===== config.mk =====
export PLATFORM = ihp-sg13g2
export DESIGN_NAME = pwm_table_sequencer
export DESIGN_NICKNAME = d
export VERILOG_FILES = /design/src/rtl/pwm_table_sequencer_pkg.sv /design/src/rtl/pwm_table_sequencer_tick_gen.sv /design/src/rtl/pwm_table_sequencer.sv
export SDC_FILE = /design/constraint.sdc
export NUM_CORES = 1
export LEC_CHECK = 0
export BUFFER_PORTS_ARGS = -buffer_cell sg13g2_buf_2
export CAP_MARGIN = 20
export CELL_PAD_IN_SITES_DETAIL_PLACEMENT = 1
export CELL_PAD_IN_SITES_GLOBAL_PLACEMENT = 1
export CORE_MARGIN = 20
export CORE_UTILIZATION = 46
export DETAILED_ROUTE_END_ITERATION = 8
export PLACE_DENSITY_LB_ADDON = 0.3
export SYNTH_ARGS = -nofsm -noshare
export SYNTH_HDL_FRONTEND = slang
export SYNTH_SLANG_ARGS = --single-unit

===== constraint.sdc =====
create_clock -name ClkOsc -period 1.65 [get_ports ClkOsc]
set_input_delay 0.0825 -clock ClkOsc [delete_from_list [all_inputs] [get_ports ClkOsc]]
set_output_delay 0.0825 -clock ClkOsc [all_outputs]
set_load 0.01 [all_outputs]

===== src/rtl/pwm_table_sequencer_pkg.sv =====
// Shared definitions for the PWM blocks: playback FSM state encoding, default
// sample/address widths and a counter-width helper.
package pwm_table_sequencer_pkg;

  typedef enum logic [1:0] {
    StIdle = 2'd0,
    StPlay = 2'd1,
    StDone = 2'd2
  } pwm_state_e;

  localparam int unsigned DefDataWidth = 8;
  localparam int unsigned DefAddrWidth = 7;

  // Width of a counter that runs 0..div-1; never narrower than one bit.
  function automatic int unsigned cnt_width(input int unsigned div);
    return (div > 1) ? $clog2(div) : 1;
  endfunction

endpackage


===== src/rtl/pwm_table_sequencer_tick_gen.sv =====
// Clock-enable generator: a counter that runs 0..TICK_DIV-1 while enabled.
// Ports:
//   ClkOsc  system clock
//   Rst     asynchronous reset, active low
//   En      advance the counter this cycle
//   Clr     force the counter to 0 (wins over En)
//   Tick    high while the counter is 0
module pwm_table_sequencer_tick_gen
  import pwm_table_sequencer_pkg::*;
#(
  parameter int unsigned TICK_DIV = 50000
) (
  input  logic ClkOsc,
  input  logic Rst,
  input  logic En,
  input  logic Clr,
  output logic Tick
);

  localparam int unsigned CntW = cnt_width(TICK_DIV);
  localparam logic [CntW-1:0] CntMax = CntW'(TICK_DIV - 1);

  logic [CntW-1:0] cnt_q, cnt_d;

  always_comb begin
    cnt_d = cnt_q;
    if (Clr) begin
      cnt_d = '0;
    end else if (En) begin
      cnt_d = (cnt_q == CntMax) ? '0 : cnt_q + CntW'(1);
    end
  end

  always_ff @(posedge ClkOsc or negedge Rst) begin
    if (!Rst) begin
      cnt_q <= '0;
    end else begin
      cnt_q <= cnt_d;
    end
  end

  assign Tick = (cnt_q == '0);

endmodule


===== src/rtl/pwm_table_sequencer.sv =====
// Playback sequencer and host-write arbiter for the PWM signal-table RAM.
// Issues one table read every TICK_DIV cycles while playing (one-shot or loop)
// and slots host writes onto the same single RAM port, reads first.
// Ports:
//   ClkOsc, Rst                  clock, asynchronous active-low reset
//   Start, Stop                  1-cycle control pulses (Stop wins)
//   Loop                         wrap at end of table when high
//   HostWrReq/Addr/Data          host write request (held until HostWrAck)
//   HostWrAck, HostErr           request consumed / address out of range
//   MemAddr, MemWR, MemRdEn,
//   MemDataIn                    RAM port
//   Playing, Done                status
module pwm_table_sequencer
  import pwm_table_sequencer_pkg::*;
#(
  parameter int unsigned DATA_WIDTH  = DefDataWidth,
  parameter int unsigned ADDR_WIDTH  = DefAddrWidth,
  parameter int unsigned TABLE_DEPTH = 100,
  parameter int unsigned TICK_DIV    = 50000
) (
  input  logic                  ClkOsc,
  input  logic                  Rst,
  input  logic                  Start,
  input  logic                  Stop,
  input  logic                  Loop,
  input  logic                  HostWrReq,
  input  logic [ADDR_WIDTH-1:0] HostAddr,
  input  logic [DATA_WIDTH-1:0] HostData,
  output logic                  HostWrAck,
  output logic                  HostErr,
  output logic [ADDR_WIDTH-1:0] MemAddr,
  output logic                  MemWR,
  output logic                  MemRdEn,
  output logic [DATA_WIDTH-1:0] MemDataIn,
  output logic                  Playing,
  output logic                  Done
);

  localparam logic [ADDR_WIDTH-1:0] LastAddr = ADDR_WIDTH'(TABLE_DEPTH - 1);
  localparam logic [ADDR_WIDTH:0]   DepthExt = (ADDR_WIDTH + 1)'(TABLE_DEPTH);

  pwm_state_e state_q;
  logic [ADDR_WIDTH-1:0] play_addr_q;  // address of the next read
  logic [ADDR_WIDTH-1:0] last_addr_q;  // address of the most recent read
  logic                  end_q;        // last read was the final table entry
  logic                  rd_q, wr_q, ack_q, err_q, done_q;
  logic [ADDR_WIDTH-1:0] mem_addr_q;
  logic [DATA_WIDTH-1:0] mem_data_q;

  logic tick, in_play, start_ok, go_done, play_read, read_due, run, clear;
  logic grant, addr_bad, wr_go;
  logic [ADDR_WIDTH-1:0] rd_addr, last_addr_d;

  // Outputs are registered, so every decision is made on the edge that opens
  // the cycle it affects. The tick counter is held at 0 outside playback, so
  // Tick marks "the next cycle is a sample slot".
  assign in_play   = (state_q == StPlay);
  assign start_ok  = Start && !Stop && !in_play;
  assign go_done   = in_play && tick && end_q && !Loop && !Stop;
  assign play_read = in_play && tick && !Stop && !go_done;
  assign read_due  = start_ok || play_read;
  assign run       = (in_play && !Stop && !go_done) || start_ok;
  assign clear     = Stop && (state_q != StIdle);
  assign rd_addr   = start_ok ? '0 : play_addr_q;

  // ack_q blocks a second grant for a request the host is still holding.
  assign grant    = HostWrReq && !ack_q && !read_due;
  assign addr_bad = ({1'b0, HostAddr} >= DepthExt);
  assign wr_go    = grant && !addr_bad;

  assign last_addr_d = clear ? '0 : (read_due ? rd_addr : last_addr_q);

  pwm_table_sequencer_tick_gen #(
    .TICK_DIV(TICK_DIV)
  ) u_tick_gen (
    .ClkOsc(ClkOsc),
    .Rst   (Rst),
    .En    (run),
    .Clr   (!run),
    .Tick  (tick)
  );

  always_ff @(posedge ClkOsc or negedge Rst) begin
    if (!Rst) begin
      state_q     <= StIdle;
      play_addr_q <= '0;
      last_addr_q <= '0;
      end_q       <= 1'b0;
      rd_q        <= 1'b0;
      wr_q        <= 1'b0;
      ack_q       <= 1'b0;
      err_q       <= 1'b0;
      done_q      <= 1'b0;
      mem_addr_q  <= '0;
      mem_data_q  <= '0;
    end else begin
      unique case (state_q)
        StIdle:  if (start_ok) state_q <= StPlay;
        StPlay: begin
          if (Stop) state_q <= StIdle;
          else if (go_done) state_q <= StDone;
        end
        StDone: begin
          if (Stop) state_q <= StIdle;
          else if (Start) state_q <= StPlay;
        end
        default: state_q <= StIdle;
      endcase

      if (clear) begin
        play_addr_q <= '0;
        end_q       <= 1'b0;
      end else if (read_due) begin
        play_addr_q <= (rd_addr == LastAddr) ? '0 : rd_addr + ADDR_WIDTH'(1);
        end_q       <= (rd_addr == LastAddr);
      end

      last_addr_q <= last_addr_d;
      rd_q        <= read_due;
      wr_q        <= wr_go;
      ack_q       <= grant;
      err_q       <= grant && addr_bad;
      done_q      <= go_done;

      if (read_due) begin
        mem_addr_q <= rd_addr;
      end else if (wr_go) begin
        mem_addr_q <= HostAddr;
        mem_data_q <= HostData;
      end else begin
        mem_addr_q <= last_addr_d;
      end
    end
  end

  assign MemAddr   = mem_addr_q;
  assign MemWR     = wr_q;
  assign MemRdEn   = rd_q;
  assign MemDataIn = mem_data_q;
  assign HostWrAck = ack_q;
  assign HostErr   = err_q;
  assign Playing   = in_play;
  assign Done      = done_q;

endmodule


**Word level (Yosys, flattened, before mapping)**

Index checks and enable logic that the tools add are counted.

- Logic and storage cells: 71
- Register bits: 53
- Bits in read-only memories: 0
- Latch bits: 0
- Memory bits (writable): 0
- Output and inout port bits: 21
- Bits of input ports: 21
- Memories: 0

- Multiplexer cells: 18
- Shift-type cells: 0
- Bitwise operators: 1
- $lt $le $gt $ge: 1
- Div/mod/pow operators: 0
- Reduce and logical (&&, ||, !) cells: 30
- $add $sub $neg: 2
- Eq/ne operators: 7
- $mul: 0

Operators by type and width:

| cell | count |
|---|---|
| $mux 7 | 8 |
| $mux 16 | 2 |
| $add 16x1->16 const B | 1 |
| $eq 16x16->1 const B | 1 |
| $logic_not 16->1 | 1 |
| $logic_and 1x1->1 | 15 |
| $mux 2 | 5 |
| $add 7x1->7 const B | 1 |
| $eq 7x7->1 const B | 1 |
| $ge 7x7->1 const B | 1 |
| $logic_not 1->1 | 7 |
| $pmux 2 s3 | 1 |
| $reduce_bool 2->1 | 2 |
| $ne 3x2->1 const B | 1 |
| $ne 3x3->1 const B | 1 |
| $reduce_and 3->1 | 1 |
| $eq 2x1->1 const B | 1 |
| $eq 2x2->1 const B | 1 |
| $logic_not 2->1 | 1 |
| $logic_or 1x1->1 | 2 |
| $mux 1 | 2 |
| $ne 2x2->1 const B | 1 |
| $reduce_and 2->1 | 1 |
| $not 1->1 | 1 |

**Depth between registers and ports, before layout**

Gate-level depths: netlist (run 1).

- Depth in word-level cells: 13
- Mapped depth: 8
- Depth with buffers taken out: 6

**By module**

Synthesis (run 1) repeated with hierarchy kept, for this count alone.

- Cell total of the unflattened synthesis: 251
- Area, all modules: 4,662.8 um^2

By module, submodules not included:

| module | area an instance (um^2) | instances | sequential area each (um^2) | cells each |
|---|---|---|---|---|
| pwm_table_sequencer | 3,082.6 | 1 | 1,812.6 | 155 |
| pwm_table_sequencer_tick_gen | 1,580.3 | 1 | 783.8 | 96 |

**Least setup slack after synthesis (run 1)**

OpenSTA, ideal clock, no wires.

- Path kind: register -> register
- From: register u_tick_gen.cnt_q[11]
- To: register play_addr_q[1]
- Setup slack: 363 ps
- Setup time: 138 ps
- Path buffers: 1
- Stages on the path, launching flop included: 7
- Required time: 1,512 ps
- Arrival time: 1,149 ps
- Path through: dfrbpq_1 nor4_1 nand2_1 nor3_2 buf_2 mux2_1 a221oi_1

- Word-level cells in the longest chain between the ends: 9
- Elaborated cells on any way between the ends: 10
- Those cells by class: 10 x reduce/logical

RTL lines:

| element | line | source |
|---|---|---|
| from (decl) | pwm_table_sequencer_tick_gen.sv:23 | `logic [CntW-1:0] cnt_q, cnt_d;` |
| from (signal assigned) | pwm_table_sequencer_tick_gen.sv:38 | `cnt_q <= cnt_d;` |
| $logic_not 16->1 * | pwm_table_sequencer_tick_gen.sv:42 | `assign Tick = (cnt_q == '0);` |
| $logic_and 1x1->1 * | pwm_table_sequencer.sv:59, pwm_table_sequencer.sv:60 |  |
| $logic_and 1x1->1 (3 in series) | pwm_table_sequencer.sv:59 | `assign go_done = in_play && tick && end_q && !Loop && !Stop;` |
| $logic_not 1->1 | pwm_table_sequencer.sv:60 | `assign play_read = in_play && tick && !Stop && !go_done;` |
| $logic_and 1x1->1 * | pwm_table_sequencer.sv:60 |  |
| $logic_or 1x1->1 * | pwm_table_sequencer.sv:61 | `assign read_due = start_ok \|\| play_read;` |
| $reduce_bool 2->1 (no source line) * | n/a |  |
| to (signal assigned) | pwm_table_sequencer.sv:114 | `play_addr_q <= (rd_addr == LastAddr) ? '0 : rd_addr + ADDR_WIDTH'(1);` |
| to (decl) | pwm_table_sequencer.sv:43 | `logic [ADDR_WIDTH-1:0] play_addr_q;` |

Mark *: on every way between the ends. The rest lies on a longest branch, timed or not.
A chain may end at the register's enable or synchronous reset.

**Worst setup path after layout (run 1)**

- From: register state_q[1]
- To: register mem_addr_q[4], in the netlist MemAddr[4]

- Elaborated cells on any way between the ends: 21
- Those cells by class: 1 x eq/ne; 5 x mux; 15 x reduce/logical

RTL lines:

| element | line | source |
|---|---|---|
| from (decl) | pwm_table_sequencer.sv:42 | `pwm_state_e state_q;` |
| from (signal assigned) | pwm_table_sequencer.sv:85 | `state_q <= StIdle;` |
| from (signal assigned) | pwm_table_sequencer.sv:98 | `StIdle: if (start_ok) state_q <= StPlay;` |
| from (signal assigned) | pwm_table_sequencer.sv:100 | `if (Stop) state_q <= StIdle;` |
| $eq 2x1->1 | pwm_table_sequencer.sv:57 | `assign in_play = (state_q == StPlay);` |
| $logic_and 1x1->1 | pwm_table_sequencer.sv:59, pwm_table_sequencer.sv:60 |  |
| $logic_and 1x1->1 (3 in series) | pwm_table_sequencer.sv:59 |  |
| $logic_not 1->1 | pwm_table_sequencer.sv:60 |  |
| $logic_and 1x1->1 | pwm_table_sequencer.sv:60 |  |
| $logic_or 1x1->1 | pwm_table_sequencer.sv:61 |  |
| $mux 7 | pwm_table_sequencer.sv:71 | `assign last_addr_d = clear ? '0 : (read_due ? rd_addr : last_addr_q);` |
| $mux 7 * | pwm_table_sequencer.sv:71 |  |
| named net last_addr_d[4] | pwm_table_sequencer.sv:52 | `logic [ADDR_WIDTH-1:0] rd_addr, last_addr_d;` |
| $mux 7 * | pwm_table_sequencer.sv:127 | `end else if (wr_go) begin` |
| $mux 7 * | pwm_table_sequencer.sv:125 | `if (read_due) begin` |
| to (signal assigned) | pwm_table_sequencer.sv:126 | `mem_addr_q <= rd_addr;` |
| to (signal assigned) | pwm_table_sequencer.sv:128 | `mem_addr_q <= HostAddr;` |
| to (signal assigned) | pwm_table_sequencer.sv:131 | `mem_addr_q <= last_addr_d;` |
| to (decl) | pwm_table_sequencer.sv:47 | `logic [ADDR_WIDTH-1:0] mem_addr_q;` |

Mark *: on every way through the listed nets, which the timed path passes. The rest lies on a longest branch.

==> results by group, run 1 <==
Worst setup path
  • Crit Path Class: reg2reg
  • Crit path DAT: 1670 ps
  • Worst Setup EP: MemAddr[4]$_DFF_PN0_
  • Worst r2r dst: MemAddr[4]$_DFF_PN0_
  • Most used cell, CP: mux2_1
  • Worst Path Buf+Inv: 4
  • Req. time, crit path: between 1500 and 2000 ps
  • R2r setup slk: 110 ps
  • CP Capture Type: flop
  • Cells along the critical path: nand2b_2 > inv_2 > nand3_1 > nor3_2 > buf_8 > buf_1 > buf_2 > mux2_1 > mux2_1
  • Worst Setup Start Kind: flop
  • R2r startpoint: state_q[1]$_DFFE_PN0P_
  • Worst Setup SP: state_q[1]$_DFFE_PN0P_
  • Worst-path maximum fanout: 8
  • CP max-delay cell: dfrbpq_1
  • Worst r2r path cells: 9
  • Delay-heaviest family, CP: buffers and inverters
  • Crit path depth: 9
  • Worst path max stage delay: 220 ps

STA
  • Fmax: 647 MHz
  • Max-fanout violation count: 0
  • Final setup fails: 0
  • Min Tclk post-route: 1540 ps
  • Max Slew Vio Count: 0
  • Slew Limit Headroom: 83.6%
  • Clk_skew: 4.74 ps
  • Slew @ Worst Pin: 412 ps
  • Final period util: 93.6%
  • Fin. Hold Viols: 0

Place
  • DP HPWL: 6430 um
  • IO Port Bufs: 41
  • RD Place Congestion: between 0.4 and 0.5
  • # placed instances: 296

Final layout
  • Area grow syn2layout: 14.3%
  • Fin nets: 330
  • Final Non-Filler Cells: just over 300
  • FILL cells: 621
  • Proportion of layout cells with a drive suffix above 1: 19.0%
  • ANT cells: 0
  • Final Util: 56.0%

Logic synthesis
  • Post-synth top area share: 56.2%
  • Synth Instances: 237
  • Top-count cell post-synth: dfrbpq_1
  • Synthesized area: 0.00462 sq mm
  • Top_reg_cell synth: dfrbpq_1
  • Largest cells by area after synthesis: dfrbpq_1, mux2_1, nor2_1, and2_1, xor2_1
  • Yosys top cell by area: dfrbpq_1
  • Syn_area_per_cell: just under 20 sq um
  • Synth warnings: 1
  • Synth cell types: 32
  • Sequential share of the synthesized area: 56.2%
  • Post-synthesis net count: roughly 260
  • Commonest cells in the netlist: dfrbpq_1, mux2_1, nor2_1
  • Yosys reg bits: 53

Routing
  • 1st-pass router iterations: 4
  • Via count: 1844
  • DR iter-0 viols: 82
  • Drt total wl: 8390 um
  • Post-route ant nets: 0
  • Via-to-Cell Ratio: 5.95
  • Residual DRC: 0
  • Average routed wire per standard cell: about 27 um

Pwr
  • Leakage: 0.256 uW
  • Maximum VDD drop: 5.40 mV
  • Total power: 2630 uW
  • Pwr Density: ~500 mW/mm^2

Clock tree
  • Worst-case clock buffer depth: 2
  • Reg clk slew, reported paths: 50 ps
  • Later-pin clock latency in the skew report: 240 ps
  • H-tree levels: 3
  • Total CTS buffers: 9
  • CTS root buffer: buf_4
  • CTS tree: built
  • CTS Sinks: 53

Global routing
  • Vias in the first global route: about 2000
  • Largest net degree at the start of global routing: 9
  • Initial antenna violation count: 0
  • First-pass GRT wire length: between 10000 and 15000 um
  • Overflow after GRT: 0
  • GRT Util Overall: 5.94%

Die
  • Tapcells: 0
  • Die H: 140 um
  • Starting Density: 49.0%
  • Total die area: 0.0197 sq mm
  • Die width: 140 um
  • Std-Cell Rows: 25
  • Ports: 42
  • Floorplan Core Area: ~0.0094 sq mm

Min path
  • Hold Crit Class: in2reg

Job
  • Max Cap Violations: 0

Outcome
  • Outcome: completed
## worst min-delay path by stage
stage / from / end / slack (ps) / cells after the start
floorplan: Rst / Done$_DFF_PN0_ / 180 / 0
global placement: HostData[1] / MemDataIn[1]$_DFFE_PN0P_ / 270 / 2
detailed placement: HostData[0] / MemDataIn[0]$_DFFE_PN0P_ / 280 / 2
CTS: HostData[0] / MemDataIn[0]$_DFFE_PN0P_ / 20 / 2
global route: HostData[3] / MemDataIn[3]$_DFFE_PN0P_ / 10 / 2
finish: HostAddr[5] / MemAddr[5]$_DFF_PN0_ / 30 / 3
## worst min-delay path: cells and delay by family
family,cells,cell delay [ps]
buf+inv,2,100
compound gates,1,60
## what timing repair did
| item | CTS | global route |
|---|---|---|
| setup buffers | 0 | 2 |
| hold buffers | 0 | 0 |
| pin swaps | 1 | 2 |
| endpoints found under the setup margin | 1 | 22 |
| resized for setup | 0 | 2 |
## metrics by stage
step	hold slack [ps]	TNS (ps)	worst slack (ps)	instance area (sq um)
after floorplan	180	0	363	4620
after global placement	274	0	147	5080
after detailed placement	276	0	32.6	5080
after CTS	24.0	0	17.2	5230
after global routing	12.2	-9.70	-6.06	5280
final	32.1	0	105	5280
## where the power goes
| group | switching, uW | internal (uW) |
|---|---|---|
| logic | 124 | 136 |
| registers | 44.8 | 1850 |
| clock network | 275 | 207 |
## cells in the final DEF, fill, tap and decap left out, types with 4 or more instances in the layout
cell type and count:
mux2_1 25, buf_1 25, o21ai_1 7, buf_2 43, xor2_1 9, a21oi_1 6
nand4_1 8, nand2b_1 4, nor2_1 24, dfrbpq_1 53, nand3b_1 4, inv_1 12
buf_4 9, nor3_1 8, nand3_1 6, xnor2_1 8, and2_1 17, nand2_1 15
## registers in the layout (all words and copies together) (netlist names)
name / count
MemWR: 1
end_q: 1
u_tick_gen.cnt_q: 16
HostErr: 1
MemDataIn: 8
state_q: 2
HostWrAck: 1
play_addr_q: 7
last_addr_q: 7
Done: 1
MemAddr: 7
MemRdEn: 1
## cell families (layout without fill, tap and decap cells)
family,count (synthesis),count (layout),synth area share [%]
AOI/OAI and AO/OA,18,18,3.97
DFF,53,53,56.2
and+or+nand+nor,106,106,21.2
buffers and inverters,18,91,3.42
xor gates and xnor gates,17,17,5.34
muxes,25,25,9.82
## metal layers
layer	track usage, %	wire (um)	part of all wire (%)
Metal4	0	14	0.17
Metal3	8.03	3210	38
Metal2	16.9	5170	62
Metal5	0	0	0
## cell type report
class	count	area, sq um	share of cell area (%)
flip-flops and latches	53	2600	49.2
repair buffers	69	595	11.3
clock buffers	9	131	2.47
multi-input cells	166	1890	35.7
inverters	10	56.2	1.06
clock inverters	3	16.3	0.309
Note: power is estimated with default switching activity, not from simulation.
==> inputs of run 2 (changes only) <==
==> constraint.sdc (replaced) <==
create_clock -name ClkOsc -period 1.6 [get_ports ClkOsc]
set_input_delay 0.32 -clock ClkOsc [delete_from_list [all_inputs] [get_ports ClkOsc]]
set_output_delay 0.32 -clock ClkOsc [all_outputs]
set_load 0.01 [all_outputs]
==> run 2 against run 1 <==
Against the previous run:
- worst setup slack better by 64 ps
- critical path type unchanged
- sequential power is 3% higher
- fmax is 8.0% higher
- critical endpoint is now MemAddr[1]$_DFF_PN0_
- clock skew is 1.8 ps higher
- sequential cell count stayed put
- final area is 0.38% lower
==> results by group, run 2 (synthesized netlist as in run 1, its figures left out) <==
Routing
  • Average routed wire per standard cell: 27.6 um (was 27.1 um)
  • Drt total wl: 8490 um (was 8390 um)
  • Post-route ant nets: 0 (unchanged)
  • Residual DRC: 0 (unchanged)
  • Via count: 1882 (was 1844)
  • Via-to-Cell Ratio: 6.11 (was 5.95)
  • DR iter-0 viols: 81 (was 82)
  • 1st-pass router iterations: 4 (unchanged)

Final layout
  • Largest Register: u_tick_gen.cnt_q (unchanged)
  • Fin nets: 328 (was 330)
  • Final Non-Filler Cells: 308 (was 310)
  • Proportion of layout cells with a drive suffix above 1: 18.8% (was 19.0%)
  • Commonest non-fill, non-tap cell in the layout: dfrbpq_1 (unchanged)
  • Max reg flops: 16 (unchanged)
  • ANT cells: 0 (unchanged)
  • Commonest non-fill, non-tap cells in the layout: dfrbpq_1, buf_2, mux2_1 (was dfrbpq_1, buf_2, mux2_1, buf_1, nor2_1)
  • Multi-input logic area: 0.00188 sq mm (was 0.00189 sq mm)
  • Reg area: 0.00260 sq mm (unchanged)
  • Final Util: 55.8% (was 56.0%)
  • FILL cells: 607 (was 621)
  • Area grow syn2layout: 13.9% (was 14.3%)

Clock tree
  • Worst-case clock buffer depth: 2 (unchanged)
  • Postcts setup bufs: 0 (unchanged)
  • Reg clk slew, reported paths: 50 ps (about the same)
  • CTS tree: built (unchanged)
  • Later-pin clock latency in the skew report: 230 ps (was 240 ps)
  • CTS root buffer: buf_4 (unchanged)
  • Total CTS buffers: 9 (unchanged)
  • H-tree levels: 3 (unchanged)
  • CTS Sinks: 53 (unchanged)

Worst setup path
  • CP Capture Type: flop (unchanged)
  • Cells along the critical path: nor4_1 > nand3_1 > nor3_2 > buf_1 > mux2_1 > mux2_1 (was nand2b_2 > inv_2 > nand3_1 > nor3_2 > buf_8 > buf_1 > buf_2 > mux2_1 > mux2_1)
  • Req. time, crit path: 1710 ps (was 1770 ps)
  • Worst Setup SP: u_tick_gen.cnt_q[6]$_DFF_PN0_ (was state_q[1]$_DFFE_PN0P_)
  • Crit Path Class: reg2reg (unchanged)
  • Worst r2r path cells: 6 (was 9)
  • Worst Setup EP: MemAddr[1]$_DFF_PN0_ (was MemAddr[4]$_DFF_PN0_)
  • Worst r2r dst: MemAddr[1]$_DFF_PN0_ (was MemAddr[4]$_DFF_PN0_)
  • Worst path max stage delay: 240 ps (was 220 ps)
  • Delay-heaviest family, CP: simple AND/OR/NAND/NOR gates (was buffers and inverters)
  • Crit path depth: 6 (was 9)
  • Worst Path Buf+Inv: 1 (was 4)
  • CP max-delay cell: buf_1 (was dfrbpq_1)
  • Worst Setup Start Kind: flop (unchanged)
  • R2r setup slk: 170 ps (was 110 ps)
  • Crit path DAT: 1540 ps (was 1670 ps)
  • Worst-path maximum fanout: 8 (unchanged)
  • Most used cell, CP: mux2_1 (unchanged)
  • R2r startpoint: u_tick_gen.cnt_q[6]$_DFF_PN0_ (was state_q[1]$_DFFE_PN0P_)

Job
  • Max Cap Violations: 0 (unchanged)

Die
  • Floorplan Core Area: 0.00943 sq mm (unchanged)
  • Die width: 140 um (unchanged)
  • Total die area: 0.0197 sq mm (unchanged)
  • Ports: 42 (unchanged)
  • Tapcells: 0 (unchanged)
  • Starting Density: 49.0% (unchanged)
  • Std-Cell Rows: 25 (unchanged)
  • Die H: 140 um (unchanged)

STA
  • Final period util: 89.4% (was 93.6%)
  • Final TNS setup: 0 ps (unchanged)
  • Final setup fails: 0 (unchanged)
  • Max-fanout violation count: 0 (unchanged)
  • Fmax: 699 MHz (was 647 MHz)
  • Fin. Hold Viols: 0 (unchanged)
  • Clk_skew: 6.56 ps (was 4.74 ps)
  • Slew Limit Headroom: 86.2% (was 83.6%)
  • Slew @ Worst Pin: 345 ps (was 412 ps)
  • Min Tclk post-route: 1430 ps (was 1540 ps)
  • Max Slew Vio Count: 0 (unchanged)
  • RSZ-0062 raised after global routing: no

Min path
  • Worst hold stages: 3 (unchanged)
  • Hold Crit Class: in2reg (unchanged)

Place
  • RD Place Congestion: 0.487 (was 0.477)
  • # placed instances: 296 (unchanged)
  • DP HPWL: 6570 um (was 6430 um)
  • IO Port Bufs: 41 (unchanged)

Global routing
  • First-pass GRT wire length: 13400 um (was 12900 um)
  • GRT Util Overall: 6.16% (was 5.94%)
  • Vias in the first global route: 2010 (was 1994)
  • Overflow after GRT: 0 (unchanged)
  • Largest net degree at the start of global routing: 9 (unchanged)
  • Initial antenna violation count: 0 (unchanged)

Pwr
  • Maximum VDD drop: 3.23 mV (was 5.40 mV)
  • Pwr Density: 515 mW/mm^2 (was 499 mW/mm^2)
  • Leakage: 0.259 uW (was 0.256 uW)

Outcome
  • Outcome: completed (unchanged)
run 2: cell count changes in the layout (fill, tap and decap cells not counted), sizes merged:
| cell | previous run | this run |
|---|---|---|
| buf | 78 | 76 |
run 2: worst register-to-register path: stages (launching register included):
cell and delay [ps]:
dfrbpq_1 230, nor4_1 180, nand3_1 160, nor3_2 160, buf_1 240, mux2_1 220
mux2_1 120
run 2: layer usage:
metal	share of wire [%]	GRT usage (%)	routed length, um
Metal2	62	17.4	5250
Metal5	0	0	0
Metal3	37	8.44	3160
Metal4	0.92	0	78
run 2: how the worst min path moves through the flow:
stage / from / endpoint / slack [ps]
2_1_floorplan: end_q$_DFFE_PN0P_ / end_q$_DFFE_PN0P_ / 270
3_3_place_gp: end_q$_DFFE_PN0P_ / end_q$_DFFE_PN0P_ / 290
3_5_place_dp: end_q$_DFFE_PN0P_ / end_q$_DFFE_PN0P_ / 310
4_1_cts: HostData[6] / MemDataIn[6]$_DFFE_PN0P_ / 260
5_1_grt: HostData[6] / MemDataIn[6]$_DFFE_PN0P_ / 250
6_report: HostAddr[5] / MemAddr[5]$_DFF_PN0_ / 280
run 2: per-stage QoR:
step	hold slack, ps	cell area, sq um	worst slack, ps	total power, uW
2_1_floorplan	272	4620	181	2120
3_3_place_gp	286	5100	113	2240
3_5_place_dp	307	5100	82.3	2250
4_1_cts	264	5250	96.9	2740
5_1_grt	251	5260	22.9	2800
6_report	279	5260	169	2710
run 2: where the power goes:
group          internal [uW]  switching, uW
Combinational            140            129
Clock                    213            276
Sequential              1910           43.7
Total                   2260            449
run 2: cell type report:
class / count / area share [%]
inverters: 10 / 1.07
clock buffers: 9 / 2.48
repair buffers: 67 / 11.1
multi-input cells: 166 / 35.7
flip-flops and latches: 53 / 49.3
clock inverters: 3 / 0.310
run 2: timing repair:
item | in CTS | in global routing
gates resized for setup | 0 | 1
endpoints found under the setup margin | 0 | 13
endpoints found under the hold margin | 0 | 0
hold buffers | 0 | 0
==> inputs of run 3 (changes only) <==
GPL_TIMING_DRIVEN = 0   (was not set)
==> run 3 against run 2 <==
Against the previous run:
- first-iteration DRC count increased by 44%
- sequential power about the same
- fmax decreased by 6.4%
- hold slack improved by 2.3 ps
- clock skew decreased by 1.1 ps
- worst setup slack got worse by 97 ps
- non-clock buffer count unchanged
- clock power increased by 2%
- final area increased by 1.3%
==> results by group, run 3 (synthesized netlist as in run 1, its figures left out) <==
STA
  • Final setup fails: 0 (unchanged)
  • Final WS setup: 72.0 ps (was 169 ps)
  • Fmax: 654 MHz (was 699 MHz)
  • Final period util: 95.5% (was 89.4%)
  • Fin. Hold Viols: 0 (unchanged)
  • Slew Limit Headroom: 88.4% (was 86.2%)
  • Slew @ Worst Pin: 292 ps (was 345 ps)
  • Max-fanout violation count: 0 (unchanged)
  • Max Slew Vio Count: 0 (unchanged)
  • Final TNS setup: 0 ps (unchanged)
  • RSZ-0062 raised after global routing: no (unchanged)
  • Clk_skew: 5.42 ps (was 6.56 ps)
  • Min Tclk post-route: 1530 ps (was 1430 ps)

Routing
  • Residual DRC: 0 (unchanged)
  • Average routed wire per standard cell: 28.4 um (was 27.6 um)
  • 1st-pass router iterations: 4 (unchanged)
  • Drt total wl: 8740 um (was 8490 um)
  • Wire length on Metal2: 5380 um (was 5250 um)
  • Metal3 WL: 3290 um (was 3160 um)
  • WL Metal4: 78 um (unchanged)
  • Post-route ant nets: 0 (unchanged)
  • Via count: 1916 (was 1882)
  • Via-to-Cell Ratio: 6.22 (was 6.11)
  • DR iter-0 viols: 117 (was 81)

Pwr
  • Combinational Power Share: 10.5% (was 9.9%)
  • Pwr Density: 512 mW/mm^2 (was 515 mW/mm^2)
  • Share of power burned in registers: 71.4% (was 72.0%)
  • Leakage: 0.255 uW (was 0.259 uW)
  • Clock power frac: 18.2% (was 18.1%)
  • Switching part of the total: 17.0% (was 16.6%)
  • P_sw: 464 uW (was 449 uW)
  • Pint: 2270 uW (was 2260 uW)
  • Maximum VDD drop: 3.94 mV (was 3.23 mV)
  • Total power: 2730 uW (was 2710 uW)

Global routing
  • GRT Util Overall: 6.22% (was 6.16%)
  • Initial antenna violation count: 0 (unchanged)
  • Overflow after GRT: 0 (unchanged)
  • First-pass GRT wire length: 13700 um (was 13400 um)
  • Vias in the first global route: 2063 (was 2010)
  • Largest net degree at the start of global routing: 9 (unchanged)

Final layout
  • Final Non-Filler Cells: 308 (unchanged)
  • Area grow syn2layout: 15.4% (was 13.9%)
  • Commonest non-fill, non-tap cells in the layout: dfrbpq_1, buf_2, mux2_1 (unchanged)
  • Final instance area: 0.00533 sq mm (was 0.00526 sq mm)
  • Fin nets: 328 (unchanged)
  • Commonest non-fill, non-tap cell in the layout: dfrbpq_1 (unchanged)
  • Largest Register: u_tick_gen.cnt_q (unchanged)
  • ANT cells: 0 (unchanged)
  • Max reg flops: 16 (unchanged)
  • Proportion of layout cells with a drive suffix above 1: 21.8% (was 18.8%)

Clock tree
  • Total CTS buffers: 9 (unchanged)
  • Reg clk slew, reported paths: 50 ps (about the same)
  • CTS Sinks: 53 (unchanged)
  • Worst-case clock buffer depth: 2 (unchanged)
  • Hold_buf cts: 0 (unchanged)
  • CTS root buffer: buf_4 (unchanged)
  • CTS tree: built (unchanged)
  • H-tree levels: 3 (unchanged)
  • Later-pin clock latency in the skew report: 230 ps (about the same)

Die
  • Floorplan Core Area: 0.00943 sq mm (unchanged)
  • Std-Cell Rows: 25 (unchanged)
  • Die H: 140 um (unchanged)
  • Tapcells: 0 (unchanged)
  • Total die area: 0.0197 sq mm (unchanged)
  • Starting Density: 49.0% (unchanged)
  • Ports: 42 (unchanged)
  • Die width: 140 um (unchanged)

Worst setup path
  • R2r setup slk: 100 ps (was 170 ps)
  • Crit path DAT: 1640 ps (was 1540 ps)
  • Req. time, crit path: 1710 ps (about the same)
  • Worst Setup Start Kind: primary input (was flop)
  • Worst r2r path cells: 8 (was 6)
  • Worst r2r dst: MemAddr[1]$_DFF_PN0_ (unchanged)
  • CP Capture Type: flop (unchanged)
  • Crit Path Class: in2reg (was reg2reg)
  • Worst-path maximum fanout: 8 (unchanged)
  • R2r startpoint: u_tick_gen.cnt_q[12]$_DFF_PN0_ (was u_tick_gen.cnt_q[6]$_DFF_PN0_)

Place
  • IO Port Bufs: 40 (was 41)
  • DP Worst Slack: -385 ps (was 82.3 ps)
  • RD Place Congestion: 0.477 (was 0.487)
  • # placed instances: 292 (was 296)
  • DP HPWL: 6660 um (was 6570 um)
  • Cell Area, Placed: 0.00509 sq mm (was 0.00510 sq mm)

Job
  • Max Cap Violations: 0 (unchanged)

Min path
  • Hold Crit Class: in2reg (unchanged)
  • Worst hold stages: 2 (was 3)
  • HP Start: HostData[4] (was HostAddr[5])
  • Hold path endpoint: MemDataIn[4]$_DFFE_PN0P_ (was MemAddr[5]$_DFF_PN0_)

Outcome
  • Outcome: completed (unchanged)
## run 3: cell count changes in the layout (fill, tap and decap cells not counted), moves of 2 or more
cell	previous run	this run
nand2_2	0	2
nor3_1	8	6
nor3_2	1	3
nand2_1	15	13
nor4_1	4	2
nor4_2	2	4
buf_1	23	20
## run 3: cell type report
| type | instances | area [sq um] |
|---|---|---|
| Clock buffer | 9 | 131 |
| Inverter | 10 | 56.2 |
| Timing Repair Buffer | 59 | 510 |
| Fill cell | 604 | 4100 |
| Clock inverter | 3 | 16.3 |
| Multi-Input combinational cell | 166 | 1920 |
| Buffer | 8 | 102 |
| Sequential cell | 53 | 2600 |
## run 3: power by group through the flow
stage / registers (uW) / logic (uW) / clock network, uW
5_1_grt: 1950 / 312 / 551
3_3_place_gp: 1970 / 265 / 0
6_report: 1950 / 285 / 497
4_1_cts: 1950 / 287 / 510
2_1_floorplan: 1980 / 137 / 0
3_5_place_dp: 1980 / 284 / 0
## run 3: metrics by stage
step           hold WS (ps)  util [%]
6_report                281      56.5
2_1_floorplan           272         -
3_5_place_dp            298      54.0
5_1_grt                 257      56.5
4_1_cts                 272      55.8
3_3_place_gp            294      52.8
## run 3: how the worst max path moves through the flow
stage | start | to | cells after the start
after floorplan | Stop | play_addr_q[1]$_DFFE_PN0P_ | 7
after global placement | Stop | MemAddr[3]$_DFF_PN0_ | 7
after detailed placement | Stop | MemAddr[1]$_DFF_PN0_ | 10
after CTS | u_tick_gen.cnt_q[0]$_DFF_PN0_ | u_tick_gen.cnt_q[14]$_DFF_PN0_ | 5
after global routing | Stop | MemAddr[6]$_DFF_PN0_ | 10
final | Stop | MemAddr[1]$_DFF_PN0_ | 10
## run 3: layer usage
layer	vias to the layer above	share of wire (%)	GRT usage (%)
Metal5	-	0	0
Metal4	0	0.89	0
Metal3	15	38	8.46
Metal2	901	61	17.6
Metal1	1000	-	-
## run 3: repair_timing
action	4_1_cts	5_1_grt
endpoints found under the setup margin	29	18
hold endpoints to repair	0	0
pin swaps	1	3
setup buffers	1	3
resized for setup	3	7
## run 3: worst max-delay path, stage by stage
cell     delay [ps]
buf_4            60
buf_1           140
nor4_2          200
nand2_2         110
nor3_2          180
or3_1           160
buf_8            90
buf_8            70
buf_2           130
mux2_1          180
